$ cat src/rtl/rs_pkg.sv
// rs_pkg: op encodings, overflow policies and stage-mux selects for the return stack
package rs_pkg;
    localparam logic [1:0] RS_NOP  = 2'b00;
    localparam logic [1:0] RS_POP  = 2'b01;
    localparam logic [1:0] RS_PUSH = 2'b10;
    localparam logic [1:0] RS_REPL = 2'b11;
    localparam int RS_OVF_DROP   = 0;
    localparam int RS_OVF_REJECT = 1;
    typedef enum logic [2:0] {ST_HOLD, ST_DIN, ST_ABOVE, ST_BELOW, ST_CLR} stage_sel_e;
endpackage

$ cat src/rtl/rs_stage.sv
// rs_stage: one stack entry register with hold/load-din/load-above/load-below/clear mux
module rs_stage
    import rs_pkg::*;
#(
    parameter int WIDTH = 10
) (
    input  logic             clk,
    input  logic             RESET,
    input  stage_sel_e       sel,
    input  logic [WIDTH-1:0] din,
    input  logic [WIDTH-1:0] above,
    input  logic [WIDTH-1:0] below,
    output logic [WIDTH-1:0] q
);
    always_ff @(posedge clk or negedge RESET)
        if (!RESET) q <= '0;
        else
            case (sel)
                ST_DIN:   q <= din;
                ST_ABOVE: q <= above;
                ST_BELOW: q <= below;
                ST_CLR:   q <= '0;
                default:  q <= q;
            endcase
endmodule

$ cat src/rtl/param_return_stack.sv
// param_return_stack: parametrised return-address stack with count, status and sticky error flags
module param_return_stack
    import rs_pkg::*;
#(
    parameter int WIDTH    = 10,
    parameter int DEPTH    = 5,
    parameter int OVF_MODE = 0,
    parameter int CNT_W    = $clog2(DEPTH + 1)
) (
    input  logic             clk,
    input  logic             RESET,
    input  logic             en,
    input  logic             push,
    input  logic             pop,
    input  logic [WIDTH-1:0] din,
    input  logic             flush,
    input  logic             err_clr,
    output logic [WIDTH-1:0] top,
    output logic [CNT_W-1:0] count,
    output logic             empty,
    output logic             full,
    output logic             ovf,
    output logic             unf
);
    logic [WIDTH-1:0] stg [DEPTH];
    logic [1:0] op;
    logic reject, ovf_set, unf_set;
    logic [CNT_W-1:0] count_nxt;
    stage_sel_e sel_top, sel_rest;

    assign op      = {push, pop};
    assign full    = count == CNT_W'(DEPTH);
    assign empty   = count == '0;
    assign top     = stg[0];
    assign reject  = full && OVF_MODE == RS_OVF_REJECT;
    assign ovf_set = !flush && op == RS_PUSH && full;
    assign unf_set = !flush && pop && empty;

    // stage 0 takes din on push/replace; deeper stages only shift or hold
    assign sel_top  = !en ? ST_HOLD : flush ? ST_CLR : op == RS_POP ? ST_BELOW :
                      (op == RS_NOP || (op == RS_PUSH && reject)) ? ST_HOLD : ST_DIN;
    assign sel_rest = !en ? ST_HOLD : flush ? ST_CLR : op == RS_POP ? ST_BELOW :
                      (op == RS_PUSH && !reject) ? ST_ABOVE : ST_HOLD;

    assign count_nxt = flush ? '0 :
                       (op == RS_PUSH && !full) ? count + CNT_W'(1) :
                       (op == RS_POP && !empty) ? count - CNT_W'(1) :
                       (op == RS_REPL && empty) ? CNT_W'(1) : count;

    for (genvar i = 0; i < DEPTH; i++) begin : g_stage
        logic [WIDTH-1:0] above, below;
        if (i == 0) begin : g_first
            assign above = din;
        end else begin : g_inner
            assign above = stg[i-1];
        end
        if (i == DEPTH - 1) begin : g_last
            assign below = '0;
        end else begin : g_deep
            assign below = stg[i+1];
        end
        rs_stage #(.WIDTH(WIDTH)) u_stage (
            .clk   (clk),
            .RESET (RESET),
            .sel   (i == 0 ? sel_top : sel_rest),
            .din   (din),
            .above (above),
            .below (below),
            .q     (stg[i])
        );
    end

    // a fresh overflow/underflow in the same cycle beats err_clr
    always_ff @(posedge clk or negedge RESET)
        if (!RESET) begin
            count <= '0;
            ovf   <= 1'b0;
            unf   <= 1'b0;
        end else if (en) begin
            count <= count_nxt;
            ovf   <= ovf_set | (ovf & ~err_clr);
            unf   <= unf_set | (unf & ~err_clr);
        end
endmodule

$ cat config.mk
export PLATFORM = ihp-sg13g2
export DESIGN_NAME = param_return_stack
export DESIGN_NICKNAME = d
export VERILOG_FILES = /design/src/rtl/rs_pkg.sv /design/src/rtl/rs_stage.sv /design/src/rtl/param_return_stack.sv
export SDC_FILE = /design/constraint.sdc
export NUM_CORES = 1
export LEC_CHECK = 0
export ABC_AREA = 1
export BUFFER_PORTS_ARGS = -buffer_cell sg13g2_buf_2
export CAP_MARGIN = 5
export CELL_PAD_IN_SITES_DETAIL_PLACEMENT = 0
export CELL_PAD_IN_SITES_GLOBAL_PLACEMENT = 1
export CORE_ASPECT_RATIO = 0.9
export CORE_MARGIN = 25
export CORE_UTILIZATION = 45
export DETAILED_ROUTE_END_ITERATION = 6
export PLACE_DENSITY_LB_ADDON = 0.1
export SLEW_MARGIN = 30
export SYNTH_ARGS = -nofsm -noshare
export SYNTH_HDL_FRONTEND = slang
export SYNTH_SLANG_ARGS = --single-unit
$ cat constraint.sdc
create_clock -name clk -period 0.9 [get_ports clk]
set_input_delay 0.18 -clock clk [delete_from_list [all_inputs] [get_ports clk]]
set_output_delay 0.18 -clock clk [all_outputs]
set_load 0.1 [all_outputs]
==> run metrics, run 1 <==
non-filler instance count after layout 379; part of the total power dissipated in sequential elements 0.656; vias in the first global route 2346; result of the run finished with violations; part of the cycle the worst path needs 1.03; unique cell type count in the Yosys netlist 19; initial standard-cell utilization of the core 0.475; final worst-path setup slack -27.2 ps; DRC violations left 0; worst reg-to-reg setup slack -20 ps; final critical path time including I/O delays and setup 927 ps; PD cells 900 mW/mm^2; crit start category register; synthesis-to-finish area growth 29.4%; largest net degree at the start of global routing 9; flop and latch count out of synthesis 55; P_leak 269 nW; number of antenna-violating nets in the routed design 0; Top FF cell, synth dfrbpq_1; routed wire length per instance 22.8 microns; count of buffer and inverter cells on the critical path 1; Tap Count 0; post-synthesis cell count 275; unrepaired setup endpoints after global routing true; count of H-tree levels built during CTS 3; Clock transition at path regs 60 ps; Slew headroom 0.913; top achievable clock speed 1080 MHz; area taken by flip-flops and latches 0.00270 sq mm; initial drt markers 130; total clock buffers created by CTS 9; wire length after detailed routing 8.66 mm; overall die height 145 microns; cell count after placement 352; share of post-route cells with drive strength above 1 0.266; clock sinks 55; NetSw 0.00111 W; count of final setup violators 5; Power, Total 0.00528 W; antenna violations before repair 0; clock insertion delay at the later pin of the skew report 240 ps; CTS Hold Buffers Added 0; Post-Route Setup TNS -101 ps; TritonCTS clock tree done; biggest cell delay along the critical path 220 ps; delay-heaviest family, CP flip-flops; Clk Tree Root Cell buf_4; sort of element at the end of the critical path output pin; share of power burned in the clock network 0.181; nets in the synthesized netlist 292; data arrival time of the critical path 750 ps; critical path peak fanout 5; core occupancy in the finished layout 0.615; area inside the core boundary 0.00954 sq mm; number of antenna repair diodes 0; die extent in x 156 microns; internal power component 0.00417 W; critical path type register to output pin; endpoint required time on the critical path 720 ps; first-pass GRT wire length 14.3 mm; share of total power in combinational logic 0.163; Slew @ Worst Pin 218 ps; per-cell via count in the routed design 5.54; DIE AREA 0.0226 sq mm; total routing resource utilization after global routing 0.0550; largest buffer count on any clock path 2; worst flop-to-flop path endpoint count[0]$_DFFE_PN0P_; max-fanout violation count 0; series of cell instances along the critical path nor3_2, buf_8; worst hold-check path type input port to async pin; count of input and output buffers 33; sequential area share after synthesis 0.594; area used by multi-input combinational logic 0.00149 sq mm; reg2reg start count[0]$_DFFE_PN0P_; final count of pins violating max slew 0; failing checks negative setup slack; number of iterations in the first detailed-routing pass 4; most repeated cell in the gate-level netlist after synthesis dfrbpq_1; Post-Syn Area 0.00453 sq mm; IR drop worst, VDD 0.00964 V; commonest cells in the synthesized netlist 55 x dfrbpq_1, 53 x o21ai_1, 47 x inv_1, 40 x a22oi_1, 26 x nand2_1; final hold viol count 0; number of max-capacitance violations reported 0; Register-to-Register Path Depth 8; Area contributors post-synth dfrbpq_1 59%, o21ai_1 11%, a22oi_1 9.6%, inv_1 5.6%, nand2_1 4.2%; number of filler instances in the final layout 496; Critical-path top delay cell dfrbpq_2; total congestion overflow after global routing 0; global placement routability congestion 0.498; switching power share of the total 0.210; Yosys Warn Count 1; nets@finish 391; top-area cell type share of the netlist area 0.594; Via Count 2101; final clock skew 9.79 ps; number of ports placed on the die boundary 34; average cell area after synthesis 16.5 sq um; Site Rows 24; detailed-placement wirelength estimate 6.78 mm; cell taking the most area after synthesis dfrbpq_1
[layout by cell type, fill, tap and decap left out, types with 2 or more instances in the layout]
cell type  Yosys  routed
o21ai_1       53      53
dfrbpq_1      55      52
inv_1         47      48
buf_1          5      43
a22oi_1       40      40
buf_2         10      32
buf_4          0      24
buf_8          0      19
nand2_1       26      17
nand3_1       11      11
nand2_2        1      10
nor2_2         4       9
nor2_1        11       6
inv_2          3       3
dfrbpq_2       0       3
nand2b_1       2       2
a21oi_1        2       2
[routing by layer]
layer	GRT usage	vias to the layer above	wire length, microns
Metal1	-	1177	-
Metal2	0.130	911	4570
Metal3	0.0936	13	4050
Metal4	0	0	38
Metal5	0	-	0
[registers in the layout (all words and copies together) (netlist names)]
| register | count |
|---|---|
| count | 3 |
| g_stage.u_stage.q | 50 |
| ovf | 1 |
| unf | 1 |
[kinds of logic after synthesis]
kind of cell / synth area share
AND/OR/NAND/NOR: 0.108
buffers and inverters: 0.0893
flip-flops: 0.594
AO/OA/AOI/OAI: 0.209
[how the worst max path moves through the flow]
stage	startpoint	to	slack, ps	cells after the start
4_1_cts	count[2]$_DFFE_PN0P_	full	-20	3
2_1_floorplan	count[2]$_DFFE_PN0P_	count[0]$_DFFE_PN0P_	-520	7
5_1_grt	count[0]$_DFFE_PN0P_	full	-90	3
6_report	count[0]$_DFFE_PN0P_	empty	-30	2
3_5_place_dp	pop	g_stage[3].u_stage.q[4]$_DFFE_PN0P_	-170	8
3_3_place_gp	pop	g_stage[1].u_stage.q[9]$_DFFE_PN0P_	-110	9
[area by class of cell]
| class | count | area share |
|---|---|---|
| multi-input combinational | 155 | 0.253 |
| clock buffer | 15 | 0.0297 |
| sequential | 55 | 0.460 |
| inverter | 50 | 0.0473 |
| timing repair buffer | 103 | 0.209 |
| clock inverter | 1 | 0.000928 |
[power by group through the flow]
stage	clock [W]	combinational, W	sequential [W]
floorplan	0	0.000230	0.00373
global placement	0	0.000712	0.00352
detailed placement	0	0.000718	0.00352
CTS	0.000989	0.000773	0.00347
global route	0.00108	0.000922	0.00347
finish	0.000957	0.000860	0.00346
[through the flow]
stage	hold WS (ps)	setup slack, ps	instance area [sq um]
2_1_floorplan	273	-518	4550
3_3_place_gp	282	-114	5430
3_5_place_dp	287	-174	5430
4_1_cts	143	-22.7	5690
5_1_grt	126	-94.5	5870
6_report	156	-27.2	5870
[timing repair]
| action | in CTS | in global routing |
|---|---|---|
| cloned | 0 | 0 |
| pin swaps | 2 | 8 |
| gates resized for setup | 8 | 26 |
| setup endpoints to repair | 5 | 21 |
| setup buffers | 5 | 6 |
(Power assumes the default switching activity.)
==> run 2, diff against run 1 <==
--- a/config.mk
+++ b/config.mk
@@ -5,14 +5,13 @@
 export SDC_FILE = /design/constraint.sdc
 export NUM_CORES = 1
 export LEC_CHECK = 0
-export ABC_AREA = 1
 export BUFFER_PORTS_ARGS = -buffer_cell sg13g2_buf_2
 export CAP_MARGIN = 5
 export CELL_PAD_IN_SITES_DETAIL_PLACEMENT = 0
 export CELL_PAD_IN_SITES_GLOBAL_PLACEMENT = 1
 export CORE_ASPECT_RATIO = 0.9
 export CORE_MARGIN = 25
-export CORE_UTILIZATION = 45
+export CORE_UTILIZATION = 46
 export DETAILED_ROUTE_END_ITERATION = 6
 export PLACE_DENSITY_LB_ADDON = 0.1
 export SLEW_MARGIN = 30
==> run metrics, run 2 <==
worst flop-to-flop path endpoint count[1]$_DFFE_PN0P_; Post-Syn Area 0.00458 sq mm; number of max-capacitance violations reported 0; largest net degree at the start of global routing 9; post-synthesis cell count 256; die extent in x 155 microns; clock insertion delay at the later pin of the skew report 250 ps; Via Count 2126; number of antenna repair diodes 0; overall die height 145 microns; count of H-tree levels built during CTS 3; cell count after placement 330; CTS Hold Buffers Added 0; final critical path time including I/O delays and setup 1050 ps; Hold Crit Endpoint g_stage[0].u_stage.q[0]$_DFFE_PN0P_; total clock buffers created by CTS 9; nets in the synthesized netlist 273; DIE AREA 0.0225 sq mm; Area contributors post-synth dfrbpq_1 59%, nand2_1 14%, a22oi_1 12%, buf_8 4.6%, o21ai_1 1.6%; worst hold-check path type input port to register; area taken by flip-flops and latches 0.00270 sq mm; final hold viol count 0; crit start category register; NetSw 0.00101 W; largest register by flop count g_stage.u_stage.q; core occupancy in the finished layout 0.617; top achievable clock speed 955 MHz; PD cells 878 mW/mm^2; Power, Total 0.00514 W; initial drt markers 122; most repeated cell in the gate-level netlist after synthesis nand2_1; switching power share of the total 0.197; final clock skew 7.92 ps; initial standard-cell utilization of the core 0.483; nets@finish 372; mux cell area share after synthesis 0.00792; non-filler instance count after layout 360; number of cells on the worst hold path 3; number of ports placed on the die boundary 34; detailed-placement wirelength estimate 6.32 mm; unique cell type count in the Yosys netlist 24; fraction of synthesized cell area in xor and xnor cells 0; final count of pins violating max slew 0; share of power burned in the clock network 0.193; total routing resource utilization after global routing 0.0546; TritonCTS clock tree done; IR drop worst, VDD 0.00959 V; data arrival time of the critical path 870 ps; count of final setup violators 6; antenna violations before repair 0; Slew @ Worst Pin 230 ps; number of flip-flops in the largest register 50; synthesis-to-finish area growth 27.7%; Site Rows 24; cell taking the most area after synthesis dfrbpq_1; area used by multi-input combinational logic 0.00155 sq mm; final standard cell area without fillers 0.00585 sq mm; routed wire length per instance 24.1 microns; number of filler instances in the final layout 492; Clock transition at path regs 60 ps; share of post-route cells with drive strength above 1 0.247; failing checks negative setup slack; vias in the first global route 2227; endpoint required time on the critical path 720 ps; critical hold path startpoint din[0]; commonest cells in the synthesized netlist 87 x nand2_1, 55 x dfrbpq_1, 50 x a22oi_1, 12 x inv_1, 9 x buf_8; combinational family with the most area after synthesis simple AND/OR/NAND/NOR gates; number of antenna-violating nets in the routed design 0; per-cell via count in the routed design 5.91; sequential area share after synthesis 0.588; average cell area after synthesis 17.9 sq um; instance area at placement 0.00546 sq mm; Compound-Gate Fraction of Synth Area 0.149; most frequent cells in the layout 87 x nand2_1, 52 x dfrbpq_1, 50 x a22oi_1, 40 x buf_1, 33 x buf_2; critical path peak fanout 3; final worst-path setup slack -147 ps; global placement routability congestion 0.474; Tap Count 0; wire length after detailed routing 8.68 mm; max-fanout violation count 0; result of the run finished with violations; largest buffer count on any clock path 2; first-pass GRT wire length 13.9 mm; Yosys Warn Count 1; part of the cycle the worst path needs 1.16; most common library cell in the layout ignoring fill and taps nand2_1; internal power component 0.00413 W; part of the total power dissipated in sequential elements 0.665; Slew headroom 0.908; Clk Tree Root Cell buf_4; total congestion overflow after global routing 0; top-area cell type share of the netlist area 0.588; area inside the core boundary 0.00949 sq mm; number of iterations in the first detailed-routing pass 4; clock sinks 55; simple-gate share of the synthesized area 0.181; share of total power in combinational logic 0.142; reg2reg start count[2]$_DFFE_PN0P_; DRC violations left 0; worst-case setup slack after placement -132 ps; Top FF cell, synth dfrbpq_1; critical path type register to output pin; sort of element at the end of the critical path output pin; count of input and output buffers 33; flop and latch count out of synthesis 55; unrepaired setup endpoints after global routing true; Register-to-Register Path Depth 7; worst reg-to-reg setup slack -110 ps; top flop regs g_stage.u_stage.q x50, count x3; P_leak 272 nW
==> run 2: worst max-delay path by stage <==
stage,startpoint,end,cells past startpoint
global placement,pop,count[1]$_DFFE_PN0P_,6
CTS,count[2]$_DFFE_PN0P_,full,4
floorplan,count[0]$_DFFE_PN0P_,count[1]$_DFFE_PN0P_,5
global route,count[2]$_DFFE_PN0P_,full,4
finish,count[2]$_DFFE_PN0P_,full,4
detailed placement,push,g_stage[0].u_stage.q[5]$_DFFE_PN0P_,7
==> run 2: layout make-up <==
class	instances	area share
flip-flops and latches	55	0.461
multi-input cells	173	0.266
repair buffers	104	0.231
clock buffers	15	0.0298
inverters	12	0.0112
clock inverters	1	0.000930
==> run 2: logic make-up after synthesis <==
kind of cell	after synthesis
simple gates	107
compound gates	64
flops	55
buf+inv	28
mux	2
==> run 2: metrics by stage <==
stage	hold WS [ps]	TNS (ps)
2_1_floorplan	272	-2820
3_5_place_dp	283	-5570
5_1_grt	99.7	-1070
3_3_place_gp	284	-4660
4_1_cts	108	-537
6_report	119	-575
==> run 2: layer usage <==
metal,track usage,part of all wire,routed length (microns)
Metal5,0,0,0
Metal4,0,0.012,102
Metal3,0.0870,0.43,3760
Metal2,0.136,0.55,4810
==> run 2: what timing repair did <==
| item | CTS | global route |
|---|---|---|
| gates resized for setup | 7 | 15 |
| gates cloned | 0 | 0 |
| endpoints found under the setup margin | 7 | 18 |
| setup buffers | 8 | 6 |
| pin swaps | 4 | 2 |
==> run 2: worst max-delay path, cell delays in order (launching register included) <==
cell and delay (ps):
dfrbpq_2 210, nor2b_2 110, buf_2 80, and2_2 120, buf_16 100
==> run 2: power groups by stage <==
stage	clock (W)	sequential [W]	combinational [W]
5_1_grt	0.00112	0.00342	0.000778
3_5_place_dp	0	0.00347	0.000651
6_report	0.000993	0.00342	0.000728
3_3_place_gp	0	0.00347	0.000650
4_1_cts	0.00103	0.00341	0.000698
2_1_floorplan	0	0.00363	0.000223
==> run 3, diff against run 2 <==
--- a/config.mk
+++ b/config.mk
@@ -14,6 +14,7 @@
 export CORE_UTILIZATION = 46
 export DETAILED_ROUTE_END_ITERATION = 6
 export PLACE_DENSITY_LB_ADDON = 0.1
+export RECOVER_POWER = 25
 export SLEW_MARGIN = 30
 export SYNTH_ARGS = -nofsm -noshare
 export SYNTH_HDL_FRONTEND = slang
==> run metrics, run 3 (synthesized netlist as in run 2, its figures left out) <==
area inside the core boundary 0.00949 sq mm; data arrival time of the critical path 870 ps; count of buffer and inverter cells on the critical path 2; total congestion overflow after global routing 0; worst hold-check path type input port to register; vias in the first global route 2227; number of flip-flops in the largest register 50; top flop regs g_stage.u_stage.q x50, count x3; largest register by flop count g_stage.u_stage.q; synthesis-to-finish area growth 26.8%; CTS Hold Buffers Added 0; cell count after placement 330; count of H-tree levels built during CTS 3; Slew headroom 0.908; routed wire length per instance 24.1 microns; PD cells 882 mW/mm^2; number of iterations in the first detailed-routing pass 4; clock insertion delay at the later pin of the skew report 250 ps; total clock buffers created by CTS 9; sort of element at the end of the critical path output pin; number of antenna-violating nets in the routed design 0; Slew @ Worst Pin 230 ps; wire length after detailed routing 8.68 mm; detailed-placement wirelength estimate 6.32 mm; non-filler instance count after layout 360; first-pass GRT wire length 13.9 mm; number of max-capacitance violations reported 0; antenna violations before repair 0; final hold viol count 0; critical hold path startpoint din[0]; instance area at placement 0.00546 sq mm; die extent in x 155 microns; global placement routability congestion 0.474; reg2reg start count[2]$_DFFE_PN0P_; Critical-path top delay cell dfrbpq_2; count of input and output buffers 33; crit start category register; worst-case setup slack after placement -132 ps; TritonCTS clock tree done; biggest cell delay along the critical path 210 ps; series of cell instances along the critical path nor2b_2, buf_2, and2_2, buf_16; overall die height 145 microns; share of post-route cells with drive strength above 1 0.233; critical path type register to output pin; count of final setup violators 6; DRC violations left 0; Post-Route Setup TNS -579 ps; most common library cell in the layout ignoring fill and taps nand2_1; number of antenna repair diodes 0; delay-heaviest family, CP simple AND/OR/NAND/NOR gates; failing checks negative setup slack; number of cells on the worst hold path 3; endpoint required time on the critical path 720 ps; initial standard-cell utilization of the core 0.483; Hold Crit Endpoint g_stage[0].u_stage.q[0]$_DFFE_PN0P_; clock sinks 55; IR drop worst, VDD 0.00989 V; most frequent cells in the layout 87 x nand2_1, 52 x dfrbpq_1, 50 x a22oi_1, 45 x buf_1, 31 x buf_2; worst reg-to-reg setup slack -110 ps; final worst-path setup slack -146 ps; top achievable clock speed 956 MHz; final clock skew 8.07 ps; Clk Tree Root Cell buf_4; Tap Count 0; max-fanout violation count 0; initial drt markers 130; final standard cell area without fillers 0.00581 sq mm; number of ports placed on the die boundary 34; largest net degree at the start of global routing 9; worst flop-to-flop path endpoint count[1]$_DFFE_PN0P_; Clock transition at path regs 60 ps; largest buffer count on any clock path 2; per-cell via count in the routed design 5.90; critical path peak fanout 3; total routing resource utilization after global routing 0.0546; final critical path time including I/O delays and setup 1050 ps; Via Count 2123; final count of pins violating max slew 0; nets@finish 372; DIE AREA 0.0225 sq mm; Site Rows 24; Register-to-Register Path Depth 7; result of the run finished with violations; unrepaired setup endpoints after global routing true; part of the cycle the worst path needs 1.16; P_leak 273 nW
## run 3: where the power goes
part | internal, W | switching [W] | total, W
logic | 0.000293 | 0.000425 | 0.000717
registers | 0.00338 | 0.0000394 | 0.00342
clock network | 0.000447 | 0.000546 | 0.000993
total | 0.00412 | 0.00101 | 0.00513
## run 3: final cells by class
| class | count | area, sq um |
|---|---|---|
| Clock buffer | 15 | 174 |
| Inverter | 12 | 65.3 |
| Fill cell | 495 | 3680 |
| Timing Repair Buffer | 104 | 1310 |
| Sequential cell | 55 | 2700 |
| Multi-Input combinational cell | 173 | 1550 |
| Clock inverter | 1 | 5.44 |
## run 3: worst max-delay path by stage
stage	cells after the start	from	to	slack, ps
floorplan	5	count[0]$_DFFE_PN0P_	count[1]$_DFFE_PN0P_	-680
global placement	6	pop	count[1]$_DFFE_PN0P_	-130
detailed placement	7	push	g_stage[0].u_stage.q[5]$_DFFE_PN0P_	-130
CTS	4	count[2]$_DFFE_PN0P_	full	-170
global route	4	count[2]$_DFFE_PN0P_	full	-220
finish	4	count[2]$_DFFE_PN0P_	full	-150
## run 3: layer usage
layer	global-route usage	wire, microns	part of all wire
Metal2	0.136	4830	0.56
Metal3	0.0870	3750	0.43
Metal4	0	105	0.012
Metal5	0	0	0
## run 3: timing repair
item / 4_1_cts / 5_1_grt
pin swaps: 4 / 2
setup buffers: 8 / 6
gates resized for setup: 7 / 15
setup endpoints to repair: 7 / 18
## run 3: worst reg2reg max path: cells and delay by family (launching register included)
family,cells,stage delay (ps)
DFF,1,210
and+or+nand+nor,2,200
buffers and inverters,2,190
muxes,1,160
AOI/OAI and AO/OA,2,140
## run 3: through the flow
stage           util  hold WS [ps]  total power (W)
2_1_floorplan      -           272          0.00386
3_3_place_gp   0.575           284          0.00412
3_5_place_dp   0.575           283          0.00412
4_1_cts        0.603           108          0.00514
5_1_grt        0.612          99.7          0.00530
6_report       0.612           120          0.00513
